==> src/rtl/mdu_seq.sv <==
// Sequential RISC-V M-extension unit: XLEN-cycle shift-add multiply and restoring divide.
// Define MDU_EARLY_OUT_EN to let divide-by-zero and signed overflow skip the iterative phase.
module mdu_seq #(
    parameter int XLEN = 32
) (
    input  logic            clk,
    input  logic            rst,
    input  logic            in_valid,
    output logic            in_ready,
    input  logic [2:0]      funct3,
    input  logic [XLEN-1:0] op_a,
    input  logic [XLEN-1:0] op_b,
    input  logic            flush,
    output logic            out_valid,
    input  logic            out_ready,
    output logic [XLEN-1:0] result,
    output logic            busy
);

    localparam int CNT_W = $clog2(XLEN);

    typedef enum logic [1:0] {
        S_IDLE = 2'd0,
        S_CALC = 2'd1,
        S_DONE = 2'd2
    } state_t;

    state_t            r_state;
    state_t            w_next_state;
    logic [CNT_W-1:0]  r_cnt;
    logic [2:0]        r_f3;
    logic              r_neg;
    logic [XLEN-1:0]   r_m;
    logic [XLEN-1:0]   r_hi;
    logic [XLEN-1:0]   r_lo;
    logic [XLEN-1:0]   r_result;

    logic              w_accept;
    logic              w_last;
    logic              w_a_signed;
    logic              w_b_signed;
    logic              w_sa;
    logic              w_sb;
    logic              w_b_zero;
    logic              w_neg;
    logic              w_early;
    logic [XLEN-1:0]   w_ma;
    logic [XLEN-1:0]   w_mb;
    logic [XLEN:0]     w_sum;
    logic              w_rem_ge;
    logic [XLEN-1:0]   w_diff;
    logic [XLEN-1:0]   w_step_hi;
    logic [XLEN-1:0]   w_step_lo;
`ifdef MDU_EARLY_OUT_EN
    logic              w_ovf;
    logic [XLEN-1:0]   w_early_res;
`endif

    function automatic logic [XLEN-1:0] f_abs(input logic [XLEN-1:0] v, input logic s);
        return s ? -v : v;
    endfunction

    // Sign correction and result selection on the final accumulator contents.
    function automatic logic [XLEN-1:0] f_finalize(
        input logic [2:0]      f3,
        input logic [XLEN-1:0] hi,
        input logic [XLEN-1:0] lo,
        input logic            neg
    );
        logic [2*XLEN-1:0] prod;
        logic [XLEN-1:0]   res;
        prod = neg ? -{hi, lo} : {hi, lo};
        case (f3)
            3'b000:                 res = prod[XLEN-1:0];
            3'b001, 3'b010, 3'b011: res = prod[2*XLEN-1:XLEN];
            3'b100, 3'b101:         res = neg ? -lo : lo;
            default:                res = neg ? -hi : hi;
        endcase
        return res;
    endfunction

`ifdef MDU_EARLY_OUT_EN
    function automatic logic [XLEN-1:0] f_early(
        input logic            is_rem,
        input logic            b_zero,
        input logic [XLEN-1:0] a
    );
        if (b_zero)
            return is_rem ? a : '1;
        return is_rem ? '0 : a;
    endfunction
`endif

    // Request decode: operand signedness, magnitudes and result sign.
    always_comb begin
        w_a_signed = 1'b0;
        w_b_signed = 1'b0;
        case (funct3)
            3'b000, 3'b001, 3'b100, 3'b110: begin
                w_a_signed = 1'b1;
                w_b_signed = 1'b1;
            end
            3'b010:  w_a_signed = 1'b1;
            default: ;
        endcase
        w_sa     = w_a_signed & op_a[XLEN-1];
        w_sb     = w_b_signed & op_b[XLEN-1];
        w_ma     = f_abs(op_a, w_sa);
        w_mb     = f_abs(op_b, w_sb);
        w_b_zero = (op_b == '0);
        if (!funct3[2])
            w_neg = w_sa ^ w_sb;
        else if (!funct3[1])
            w_neg = (w_sa ^ w_sb) & ~w_b_zero;
        else
            w_neg = w_sa;
    end

`ifdef MDU_EARLY_OUT_EN
    assign w_ovf       = w_a_signed && (op_a == {1'b1, {(XLEN-1){1'b0}}}) && (op_b == '1);
    assign w_early     = funct3[2] && (w_b_zero || w_ovf);
    assign w_early_res = f_early(funct3[1], w_b_zero, op_a);
`else
    assign w_early     = 1'b0;
`endif

    // One iteration: shift-add for multiply, restoring subtract for divide.
    always_comb begin
        w_sum    = {1'b0, r_hi} + (r_lo[0] ? {1'b0, r_m} : '0);
        w_rem_ge = ({r_hi, r_lo[XLEN-1]} >= {1'b0, r_m});
        w_diff   = {r_hi[XLEN-2:0], r_lo[XLEN-1]} - r_m;
        if (r_f3[2]) begin
            w_step_hi = w_rem_ge ? w_diff : {r_hi[XLEN-2:0], r_lo[XLEN-1]};
            w_step_lo = {r_lo[XLEN-2:0], w_rem_ge};
        end else begin
            w_step_hi = w_sum[XLEN:1];
            w_step_lo = {w_sum[0], r_lo[XLEN-1:1]};
        end
    end

    assign w_accept = in_valid && in_ready;
    assign w_last   = (r_state == S_CALC) && (r_cnt == CNT_W'(XLEN-1));

    always_ff @(posedge clk) begin
        if (rst)
            r_state <= S_IDLE;
        else
            r_state <= w_next_state;
    end

    always_comb begin
        w_next_state = r_state;
        case (r_state)
            S_IDLE: if (w_accept) w_next_state = w_early ? S_DONE : S_CALC;
            S_CALC: begin
                if (flush)
                    w_next_state = S_IDLE;
                else if (w_last)
                    w_next_state = S_DONE;
            end
            S_DONE: if (flush || out_ready) w_next_state = S_IDLE;
            default: w_next_state = S_IDLE;
        endcase
    end

    always_comb begin
        in_ready  = (r_state == S_IDLE) && !flush;
        busy      = (r_state != S_IDLE);
        out_valid = (r_state == S_DONE);
        result    = out_valid ? r_result : '0;
    end

    always_ff @(posedge clk) begin
        if (rst)
            r_cnt <= '0;
        else if (w_accept)
            r_cnt <= '0;
        else if (r_state == S_CALC)
            r_cnt <= r_cnt + CNT_W'(1);
    end

    // Datapath: multiplier in r_lo / multiplicand in r_m; dividend in r_lo / divisor in r_m.
    always_ff @(posedge clk) begin
        if (w_accept) begin
            r_f3  <= funct3;
            r_neg <= w_neg;
            r_hi  <= '0;
            if (funct3[2]) begin
                r_m  <= w_mb;
                r_lo <= w_ma;
            end else begin
                r_m  <= w_ma;
                r_lo <= w_mb;
            end
`ifdef MDU_EARLY_OUT_EN
            r_result <= w_early_res;
`endif
        end else if (r_state == S_CALC) begin
            r_hi <= w_step_hi;
            r_lo <= w_step_lo;
            if (w_last)
                r_result <= f_finalize(r_f3, w_step_hi, w_step_lo, r_neg);
        end
    end

endmodule

==> config.mk <==
export PLATFORM = asap7
export DESIGN_NAME = mdu_seq
export DESIGN_NICKNAME = d
export VERILOG_FILES = /design/src/rtl/mdu_seq.sv
export SDC_FILE = /design/constraint.sdc
export NUM_CORES = 1
export LEC_CHECK = 0
export ABC_AREA = 0
export BUFFER_PORTS_ARGS = -buffer_cell BUFx3_ASAP7_75t_R
export CAP_MARGIN = 20
export CORE_MARGIN = 3
export CORE_UTILIZATION = 63
export CORNER = TC
export CTS_CLUSTER_DIAMETER = 10
export DETAILED_ROUTE_END_ITERATION = 6
export GPL_TIMING_DRIVEN = 0
export HOLD_SLACK_MARGIN = 10.0
export PLACE_DENSITY = 0.85
export SYNTH_ARGS = -nofsm -noshare
export SYNTH_HDL_FRONTEND = slang
export SYNTH_SLANG_ARGS = --single-unit
==> constraint.sdc <==
# times in ps, capacitances in fF
create_clock -name clk -period 1050 [get_ports clk]
set_input_delay 157.5 -clock clk [delete_from_list [all_inputs] [get_ports clk]]
set_output_delay 157.5 -clock clk [all_outputs]
set_load 2 [all_outputs]
==> results of run 1 <==
-- power by group --
part           internal, mW  switching, mW
clock                0.0966         0.0878
sequential            0.203         0.0217
combinational         0.451          0.549
total                 0.751          0.658
-- registers in the layout (all words and copies together), names as in the netlist --
| signal | cells |
|---|---|
| r_hi | 32 |
| r_lo | 32 |
| r_m | 32 |
| r_result | 32 |
| r_cnt | 5 |
| r_f3 | 3 |
| r_state | 2 |
| r_neg | 1 |
-- placed cells by master (no fill, tap or decap), types with 83 or more instances in the layout --
master,n
NAND2x1,128
BUFx2,178
OA21x2,123
AO21x1,228
XNOR2x2,169
OA211x2,83
AND3x1,122
INVx1,95
BUFx3,116
DFFHQNx1,139
NOR2x1,125
OR3x1,110
AND2x2,200
-- synthesized netlist by cell type (all sizes together) (12+ instances only) --
| master | number |
|---|---|
| AND2 | 200 |
| AND3 | 122 |
| AND4 | 52 |
| AO21 | 229 |
| AO22 | 26 |
| AO221 | 28 |
| AO31 | 17 |
| AO32 | 59 |
| AOI21 | 68 |
| AOI211 | 20 |
| AOI22 | 19 |
| BUF | 191 |
| DFFHQN | 139 |
| INV | 95 |
| MAJ | 19 |
| NAND2 | 128 |
| NAND3 | 16 |
| NOR2 | 125 |
| OA21 | 123 |
| OA211 | 83 |
| OA31 | 16 |
| OAI21 | 71 |
| OR2 | 63 |
| OR3 | 110 |
| OR4 | 23 |
| OR5 | 12 |
| XNOR2 | 170 |
| XOR2 | 55 |
-- critical path, delay by kind of cell (launching register included) --
kind | cells | cell delay (ps)
buf+inv | 8 | 382
compound gates | 9 | 304
simple gates | 3 | 124
xor+xnor | 2 | 64
flops | 1 | 55
fa+ha+maj | 1 | 34
-- cell type report --
class,count,area share
plain buffers,191,0.0484
clock buffers,19,0.0145
clock inverters,13,0.0101
inverters,95,0.0142
multi-input cells,1916,0.728
flip-flops and latches,139,0.139
well taps,152,0.0152
repair buffers,104,0.0311
-- final timing paths --
path | from | end
worst max-delay path | r_lo[0] | r_result[13]
worst min-delay path | r_result[23] | r_result[23]
worst max register to register | r_lo[0] | r_result[13]
worst min register to register | r_result[23] | r_result[23]
-- per-layer routing --
layer	part of all wire	vias up
M7	0.0025	-
M6	0.0040	10
M5	0.041	46
M4	0.19	332
M3	0.46	2644
M2	0.30	12970
M1	-	8704
-- through the flow --
stage / std cells / setup slack, ps
final: 2629 / 63.2
after global routing: 2629 / 45.8
after CTS: 2629 / 85.3
after detailed placement: 2597 / 88.0
after global placement: 2597 / 96.2
after floorplan: 2341 / 253
-- logic make-up (layout without fill, tap and decap cells) --
group	after synthesis	count (layout)	share of synthesized area
xor+xnor	225	225	0.133
buf+inv	286	422	0.0674
compound gates	801	801	0.347
fa+ha+maj	21	21	0.0107
flops	139	139	0.149
simple gates	869	869	0.293
==> flow_metrics.env, run 1 <==
export IMPL_outcome="finished, final reports clean"
export IMPL_cp_required_ps=1135
export IMPL_cts_tree="done"
export IMPL_critPathMostFrequentCell="BUFx2"
export IMPL_ys_warn_count=1
export IMPL_antenna_cells=0
export IMPL_cp_max_fo=10
export IMPL_grt_pass1_vias=21064
export IMPL_multiInputGateArea_um2=213
export IMPL_synth_top_area_frac=0.149
export IMPL_first_pass_iters=4
export IMPL_synth_async_reset_ratio=0
export IMPL_drv_cap=0
export IMPL_rsz0062_at_grt="false"
export IMPL_drive_gt1_frac=0.444
export IMPL_seq_area_um2=40.5
export IMPL_hp_class="reg -> reg"
export IMPL_grt_pass1_wl_um=12100
export IMPL_cts_sinks=139
export IMPL_hold_viol=0
export IMPL_cts_htree_levels=4
export IMPL_die_height_um=26.8
export IMPL_core_area_um2=426
export IMPL_fin_util=0.687
export IMPL_fin_skew_ps=8.39
export IMPL_syn_nets=2415
export IMPL_place_congestion=0.665
export IMPL_vias_per_cell=9.40
export IMPL_die_area_um2=716
export IMPL_m2Wirelength_um=2520
export IMPL_use_m2=0.289
export IMPL_final_nets=2538
export IMPL_ctsResizeCount=0
export IMPL_avgSynthCellArea_um2=0.116
export IMPL_irDropWorstVdd_mv=1.94
export IMPL_fin_tns_setup_ps=0
export IMPL_areaGrowthSynthToFinish_pct=7.64
export IMPL_fillers=2261
export IMPL_wl_m3_um=3920
export IMPL_drc=0
export IMPL_vias=24706
export IMPL_start_util=0.638
export IMPL_post_cts_setup_buffer_count=0
export IMPL_hold_slack_ps=54.5
export IMPL_use_m3=0.268
export IMPL_synth_seq_cells=139
export IMPL_p_per_area_nw_per_um2=4820
export IMPL_place_port_buffers=104
export IMPL_synthCells=2341
export IMPL_maxClockFrequency_ghz=1.01
export IMPL_finalSetupViolations=0
export IMPL_dr_first_iter_drc_count=687
export IMPL_wl_m4_um=1620
export IMPL_tightest_slew_ps=108
export IMPL_synth_area_um2=272
export IMPL_grt_max_degree=18
export IMPL_cpMaxStageDelayCell="AND5x1"
export IMPL_wl_um=8460
export IMPL_cpPeakStageDelay_ps=64
export IMPL_synth_area_leaders="DFFHQNx1 15%, XNOR2x2 10%, AO21x1 7.3%, AND2x2 6.4%, BUFx2 4.8%"
export IMPL_fp_dieW_um=26.8
export IMPL_endpoint_kind="flip-flop"
export IMPL_clock_latency_ps=92
export IMPL_ant_nets=0
export IMPL_synthFlopType="DFFHQNx1"
export IMPL_ys_seq_area_frac=0.149
export IMPL_min_path_cells=1
export IMPL_rows=76
export IMPL_p_leak_nw=260
export IMPL_grt_use_m4=0.0619
export IMPL_cts_root_buf="BUFx4"
export IMPL_synth_largest_area_cell="DFFHQNx1"
export IMPL_post_route_min_period_ps=987
export IMPL_place_hpwl_um=6890
export IMPL_grt_use_total=0.135
export IMPL_grt_ovfl_total=0
export IMPL_crit_arrival_ps=1071
export IMPL_finalPower_mw=1.41
export IMPL_path_cells="BUFx2, BUFx2, BUFx2, BUFx2, BUFx2, BUFx2, OR2x2, FAx1, INVx1, OA21x2, OA21x2, AOI211x1, AO221x1, BUFx2, AO21x1, XNOR2x2, AO221x1, AND5x1, AO21x1, AND2x2, XNOR2x2, AO222x2, OA21x2"
export IMPL_post_drt_wl_per_cell_um=3.22
export IMPL_clk_pin_slew_ps=23
export IMPL_r2r_cells=23
export IMPL_cts_path_max_buffers=2
export IMPL_fin_area_um2=292
export IMPL_hold_buffers=0
export IMPL_slew_viol_final=0
export IMPL_ios=107
export IMPL_worstSetupPathType="reg -> reg"
export IMPL_cts_made_buffers=17
export IMPL_busiest_layer="M2"
export IMPL_slew_limit_headroom=0.662
export IMPL_ys_types=44
export IMPL_setup_worst_path_start_class="flip-flop"
export IMPL_place_area_um2=285
export IMPL_rrSetupSlack_ps=63
export IMPL_fin_crit_sh=0.940
Power figures use the tool's default switching activity.
==> run 2, diff against run 1 <==
--- a/config.mk
+++ b/config.mk
@@ -9,13 +9,13 @@
 export BUFFER_PORTS_ARGS = -buffer_cell BUFx3_ASAP7_75t_R
 export CAP_MARGIN = 20
 export CORE_MARGIN = 3
-export CORE_UTILIZATION = 63
+export CORE_UTILIZATION = 57
 export CORNER = TC
 export CTS_CLUSTER_DIAMETER = 10
 export DETAILED_ROUTE_END_ITERATION = 6
 export GPL_TIMING_DRIVEN = 0
 export HOLD_SLACK_MARGIN = 10.0
-export PLACE_DENSITY = 0.85
+export PLACE_DENSITY = 0.81
 export SYNTH_ARGS = -nofsm -noshare
 export SYNTH_HDL_FRONTEND = slang
 export SYNTH_SLANG_ARGS = --single-unit
==> constraint.sdc (replaced) <==
# times in ps, capacitances in fF
create_clock -name clk -period 860 [get_ports clk]
set_input_delay 129 -clock clk [delete_from_list [all_inputs] [get_ports clk]]
set_output_delay 129 -clock clk [all_outputs]
set_load 2 [all_outputs]
==> run 2 against run 1 <==
  * Clock power rose by 55%
  * Highest routed layer unchanged
  * Largest power group unchanged
  * Sequential power rose by 23%
  * Utilization fell by 5.2 points
  * Via count fell by 1.5%
  * Hold slack barely moved
  * Global-route usage fell by 0.87 points
  * Sequential share of layout area fell by 0.11 points
  * Critical path depth fell by 3
  * Clock skew rose by 5.5 ps
  * Maximum frequency rose by 19%
  * Critical path type unchanged
  * Setup slack got worse by 30 ps
==> flow_metrics.env, run 2 (synthesis results as in run 1) <==
export IMPL_fin_crit_sh=0.961
export IMPL_dp_slack_ps=-115
export IMPL_drc=0
export IMPL_die_height_um=27.8
export IMPL_irDropWorstVdd_mv=3.03
export IMPL_hp_class="reg -> reg"
export IMPL_ios=107
export IMPL_areaGrowthSynthToFinish_pct=8.46
export IMPL_grt_pass1_vias=21061
export IMPL_grt_max_degree=29
export IMPL_worstHoldStart="r_result[23]"
export IMPL_place_congestion=0.658
export IMPL_rows=79
export IMPL_slew_limit_headroom=0.604
export IMPL_p_per_area_nw_per_um2=6050
export IMPL_place_inst=2603
export IMPL_cts_sinks=139
export IMPL_path_cells="BUFx2, BUFx3, BUFx6f, OR2x2, FAx1, INVx1, OR4x1, OA21x2, AOI211x1, AO221x1, BUFx2, AO21x1, XNOR2x2, AO221x1, AND5x1, AO21x1, AND2x2, XNOR2x2, AO222x2, OA21x2"
export IMPL_vias_per_cell=9.25
export IMPL_layout_commonest_cell="AO21x1"
export IMPL_intPower_mw=0.968
export IMPL_post_route_min_period_ps=827
export IMPL_sequentialPowerShare=0.155
export IMPL_post_cts_setup_buffer_count=0
export IMPL_r2r_cells=20
export IMPL_endpoint_kind="flip-flop"
export IMPL_die_area_um2=774
export IMPL_place_hpwl_um=7020
export IMPL_place_area_um2=285
export IMPL_wl_um=8540
export IMPL_dr_first_iter_drc_count=634
export IMPL_p_clk_frac=0.160
export IMPL_hold_buffers=0
export IMPL_final_nets=2535
export IMPL_fin_util=0.634
export IMPL_hold_viol=0
export IMPL_p_leak_nw=263
export IMPL_outcome="finished, final reports clean"
export IMPL_start_util=0.585
export IMPL_cp_required_ps=938
export IMPL_grt_ovfl_total=0
export IMPL_cts_made_buffers=17
export IMPL_rr_startpoint="r_lo[0]"
export IMPL_finalSetupViolations=0
export IMPL_crit_arrival_ps=905
export IMPL_fp_dieW_um=27.8
export IMPL_fin_skew_ps=13.9
export IMPL_fin_area_um2=294
export IMPL_min_path_cells=1
export IMPL_slew_viol_final=0
export IMPL_cts_tree="done"
export IMPL_rsz0062_at_grt="false"
export IMPL_netSwitchingFraction=0.456
export IMPL_tightest_slew_ps=127
export IMPL_setup_worst_path_start_class="flip-flop"
export IMPL_final_cells=2632
export IMPL_cp_max_fo=28
export IMPL_vias=24337
export IMPL_drive_gt1_frac=0.443
export IMPL_cpPeakStageDelay_ps=66
export IMPL_clk_pin_slew_ps=14
export IMPL_cts_path_max_buffers=2
export IMPL_hold_slack_ps=54.4
export IMPL_maxClockFrequency_ghz=1.21
export IMPL_first_pass_iters=4
export IMPL_switching_power_mw=0.813
export IMPL_grt_pass1_wl_um=12400
export IMPL_worstSetupPathType="reg -> reg"
export IMPL_cts_htree_levels=4
export IMPL_antenna_cells=0
export IMPL_post_drt_wl_per_cell_um=3.24
export IMPL_cts_root_buf="BUFx8"
export IMPL_core_area_um2=464
export IMPL_clock_latency_ps=87
export IMPL_startpoint="r_lo[0]"
export IMPL_layout_setup_ws_ps=33.2
export IMPL_cpMaxStageDelayCell="AND5x1"
export IMPL_power_frac_comb=0.685
export IMPL_grt_use_total=0.127
export IMPL_ant_nets=0
export IMPL_final_cell_mix="228 x AO21x1, 200 x AND2x2, 173 x BUFx2"
export IMPL_drv_cap=0
export IMPL_place_port_buffers=104
## run 2: cell types whose count changed in the layout (fill, tap and decap cells not counted), sizes merged
cell     previous run  this run
BUF               314       311
CKINVDC             6         7
INV               102       101
## run 2: final cells by class
cell class / instances / area (um2)
tap: 158 / 4.61
clock inverter: 13 / 3.21
multi-input combinational: 1916 / 213
clock buffer: 19 / 6.18
buffer: 188 / 14.0
sequential: 139 / 40.5
timing repair buffer: 104 / 9.10
inverter: 95 / 4.16
fill: 2461 / 170
## run 2: layer usage
metal / track usage / routed length [um]
M2: 0.274 / 2630
M3: 0.248 / 3910
M4: 0.0630 / 1650
M5: 0.0302 / 316
M6: 0.00109 / 16
M7: 0.000941 / 12
## run 2: power groups by stage
stage / clock, mW / combinational, mW / sequential (mW)
floorplan: 0 / 1.01 / 0.278
global placement: 0 / 1.18 / 0.281
detailed placement: 0 / 1.19 / 0.282
CTS: 0.283 / 1.19 / 0.276
global route: 0.290 / 1.24 / 0.278
finish: 0.285 / 1.22 / 0.276
## run 2: what timing repair did
action                                  in CTS  in global routing
gates resized for setup                      4                  1
endpoints found under the setup margin      26                  8
endpoints found under the hold margin        0                  0
## run 2: worst max-delay path: cells and delay by family, from the launching register on
| kind | cells | cell delay (ps) |
|---|---|---|
| xor gates and xnor gates | 2 | 58 |
| AOI/OAI and AO/OA | 8 | 271 |
| buffers and inverters | 5 | 204 |
| adders and majority gates | 1 | 47 |
| DFF | 1 | 52 |
| and+or+nand+nor | 4 | 167 |
## run 2: path summary, 6_finish.rpt
| path | end | slack, ps |
|---|---|---|
| min | r_result[23] | 54 |
| min reg2reg | r_result[23] | 54 |
| max reg2reg | r_result[13] | 33 |
| max | r_result[13] | 33 |
## run 2: metrics by stage
step	TNS (ps)	power (mW)
after floorplan	0	1.29
after global routing	0	1.81
after global placement	-1837	1.46
after CTS	0	1.75
final	0	1.78
after detailed placement	-2065	1.47
==> run 3, diff against run 2 <==
--- a/config.mk
+++ b/config.mk
@@ -15,7 +15,7 @@
 export DETAILED_ROUTE_END_ITERATION = 6
 export GPL_TIMING_DRIVEN = 0
 export HOLD_SLACK_MARGIN = 10.0
-export PLACE_DENSITY = 0.81
+export PLACE_DENSITY = 0.8
 export SYNTH_ARGS = -nofsm -noshare
 export SYNTH_HDL_FRONTEND = slang
 export SYNTH_SLANG_ARGS = --single-unit
==> run 3 against run 2 <==
  * Maximum frequency shrank 0.62%
  * Clock power about the same
  * Cell count is the same
  * Via count up 0.20%
  * Largest power group unchanged
==> flow_metrics.env, run 3 (synthesis results as in run 1) <==
export IMPL_outcome="finished, final reports clean"
export IMPL_rrSetupSlack_ps=28
export IMPL_place_area_um2=285
export IMPL_drv_cap=0
export IMPL_vias_per_cell=9.26
export IMPL_hold_buffers=0
export IMPL_maxClockFrequency_ghz=1.20
export IMPL_layout_commonest_cell="AO21x1"
export IMPL_finalPower_mw=1.78
export IMPL_die_height_um=27.8
export IMPL_fin_tns_setup_ps=0
export IMPL_hold_slack_ps=54.6
export IMPL_rr_startpoint="r_lo[0]"
export IMPL_grt_ovfl_total=0
export IMPL_place_hpwl_um=7000
export IMPL_first_pass_iters=5
export IMPL_fillers=2442
export IMPL_critPathTopFamily="compound AO/OA/AOI/OAI gates"
export IMPL_core_area_um2=464
export IMPL_rows=79
export IMPL_fin_crit_sh=0.967
export IMPL_layout_setup_ws_ps=28.0
export IMPL_antenna_cells=0
export IMPL_dr_first_iter_drc_count=684
export IMPL_reg2reg_to="r_result[21]"
export IMPL_irDropWorstVdd_mv=2.49
export IMPL_worstSetupPathType="reg -> reg"
export IMPL_cp_max_fo=28
export IMPL_areaGrowthSynthToFinish_pct=8.52
export IMPL_grt_max_degree=29
export IMPL_endpoint_kind="flip-flop"
export IMPL_vias=24385
export IMPL_worstHoldStart="r_result[26]"
export IMPL_highest_layer="M7"
export IMPL_die_area_um2=774
export IMPL_start_util=0.585
export IMPL_setup_worst_path_start_class="flip-flop"
export IMPL_cts_tree="done"
export IMPL_p_leak_nw=263
export IMPL_hp_class="reg -> reg"
export IMPL_cts_sinks=139
export IMPL_slew_viol_final=0
export IMPL_tightest_slew_ps=121
export IMPL_cp_required_ps=923
export IMPL_cpPeakStageDelay_ps=66
export IMPL_drc=0
export IMPL_grt_pass1_vias=20956
export IMPL_fp_dieW_um=27.8
export IMPL_post_drt_wl_per_cell_um=3.25
export IMPL_cts_root_buf="BUFx8"
export IMPL_p_per_area_nw_per_um2=6040
export IMPL_cts_made_buffers=17
export IMPL_ant_nets=0
export IMPL_wl_m4_um=1630
export IMPL_grt_use_total=0.127
export IMPL_crit_arrival_ps=895
export IMPL_rsz0062_at_grt="false"
export IMPL_path_cells="BUFx2, BUFx3, BUFx6f, OR2x2, FAx1, INVx1, OA21x2, OA21x2, AOI211x1, AO221x1, BUFx2, AO21x1, XNOR2x2, AO221x1, AND5x1, AO21x1, AND3x1, AOI221x1, AO21x1, AOI22x1"
export IMPL_grt_pass1_wl_um=12300
export IMPL_fin_area_um2=295
export IMPL_cpMaxStageDelayCell="AND5x1"
export IMPL_wl_m3_um=3860
export IMPL_fin_skew_ps=9.67
export IMPL_final_nets=2535
export IMPL_ios=107
export IMPL_clock_latency_ps=84
export IMPL_slew_limit_headroom=0.622
export IMPL_min_to="r_result[26]"
export IMPL_place_port_buffers=104
export IMPL_dp_slack_ps=-111
export IMPL_final_cells=2632
export IMPL_r2r_cells=20
export IMPL_finalSetupViolations=0
export IMPL_final_cell_mix="228 x AO21x1, 200 x AND2x2, 173 x BUFx2"
export IMPL_hold_viol=0
export IMPL_place_congestion=0.657
export IMPL_wl_um=8550
export IMPL_place_inst=2603
export IMPL_critPathMostFrequentCell="AO21x1"
export IMPL_path_buf_inv=5
export IMPL_drive_gt1_frac=0.443
export IMPL_m2Wirelength_um=2620
export IMPL_clk_pin_slew_ps=15
export IMPL_min_path_cells=1
export IMPL_post_route_min_period_ps=832
export IMPL_cts_path_max_buffers=2
export IMPL_fin_util=0.635
export IMPL_post_cts_setup_buffer_count=0
export IMPL_cts_htree_levels=4
export IMPL_ctsResizeCount=4
==> run 3: final cells by class <==
type                            count  area [um2]  area share
Buffer                            188        14.0      0.0476
Inverter                           95        4.16      0.0141
Timing Repair Buffer              104        9.10      0.0309
Clock buffer                       19        6.18      0.0210
Sequential cell                   139        40.5       0.138
Tap cell                          158        4.61      0.0156
Multi-Input combinational cell   1916         213       0.722
Clock inverter                     13        3.37      0.0114
==> run 3: worst max-delay path by stage <==
stage / startpoint / end / slack [ps] / depth (start not counted)
global route: r_lo[0] / r_result[21] / 16 / 20
global placement: r_lo[0] / r_result[13] / -104 / 23
detailed placement: r_lo[0] / r_result[13] / -111 / 23
floorplan: r_lo[0] / r_result[18] / 63 / 24
CTS: r_lo[0] / r_result[13] / 12 / 21
finish: r_lo[0] / r_result[21] / 28 / 20
==> run 3: layer usage <==
metal / up-vias / GRT usage
M4: 298 / 0.0588
M2: 12804 / 0.275
M3: 2544 / 0.243
M5: 30 / 0.0352
M7: - / 0.00369
M6: 12 / 0.00639
M1: 8697 / -
==> run 3: power breakdown <==
group          internal [mW]  leakage [nW]  switching, mW
combinational          0.551           220          0.669
sequential             0.250          31.0         0.0265
clock                  0.168          12.3          0.117
total                  0.968           263          0.812
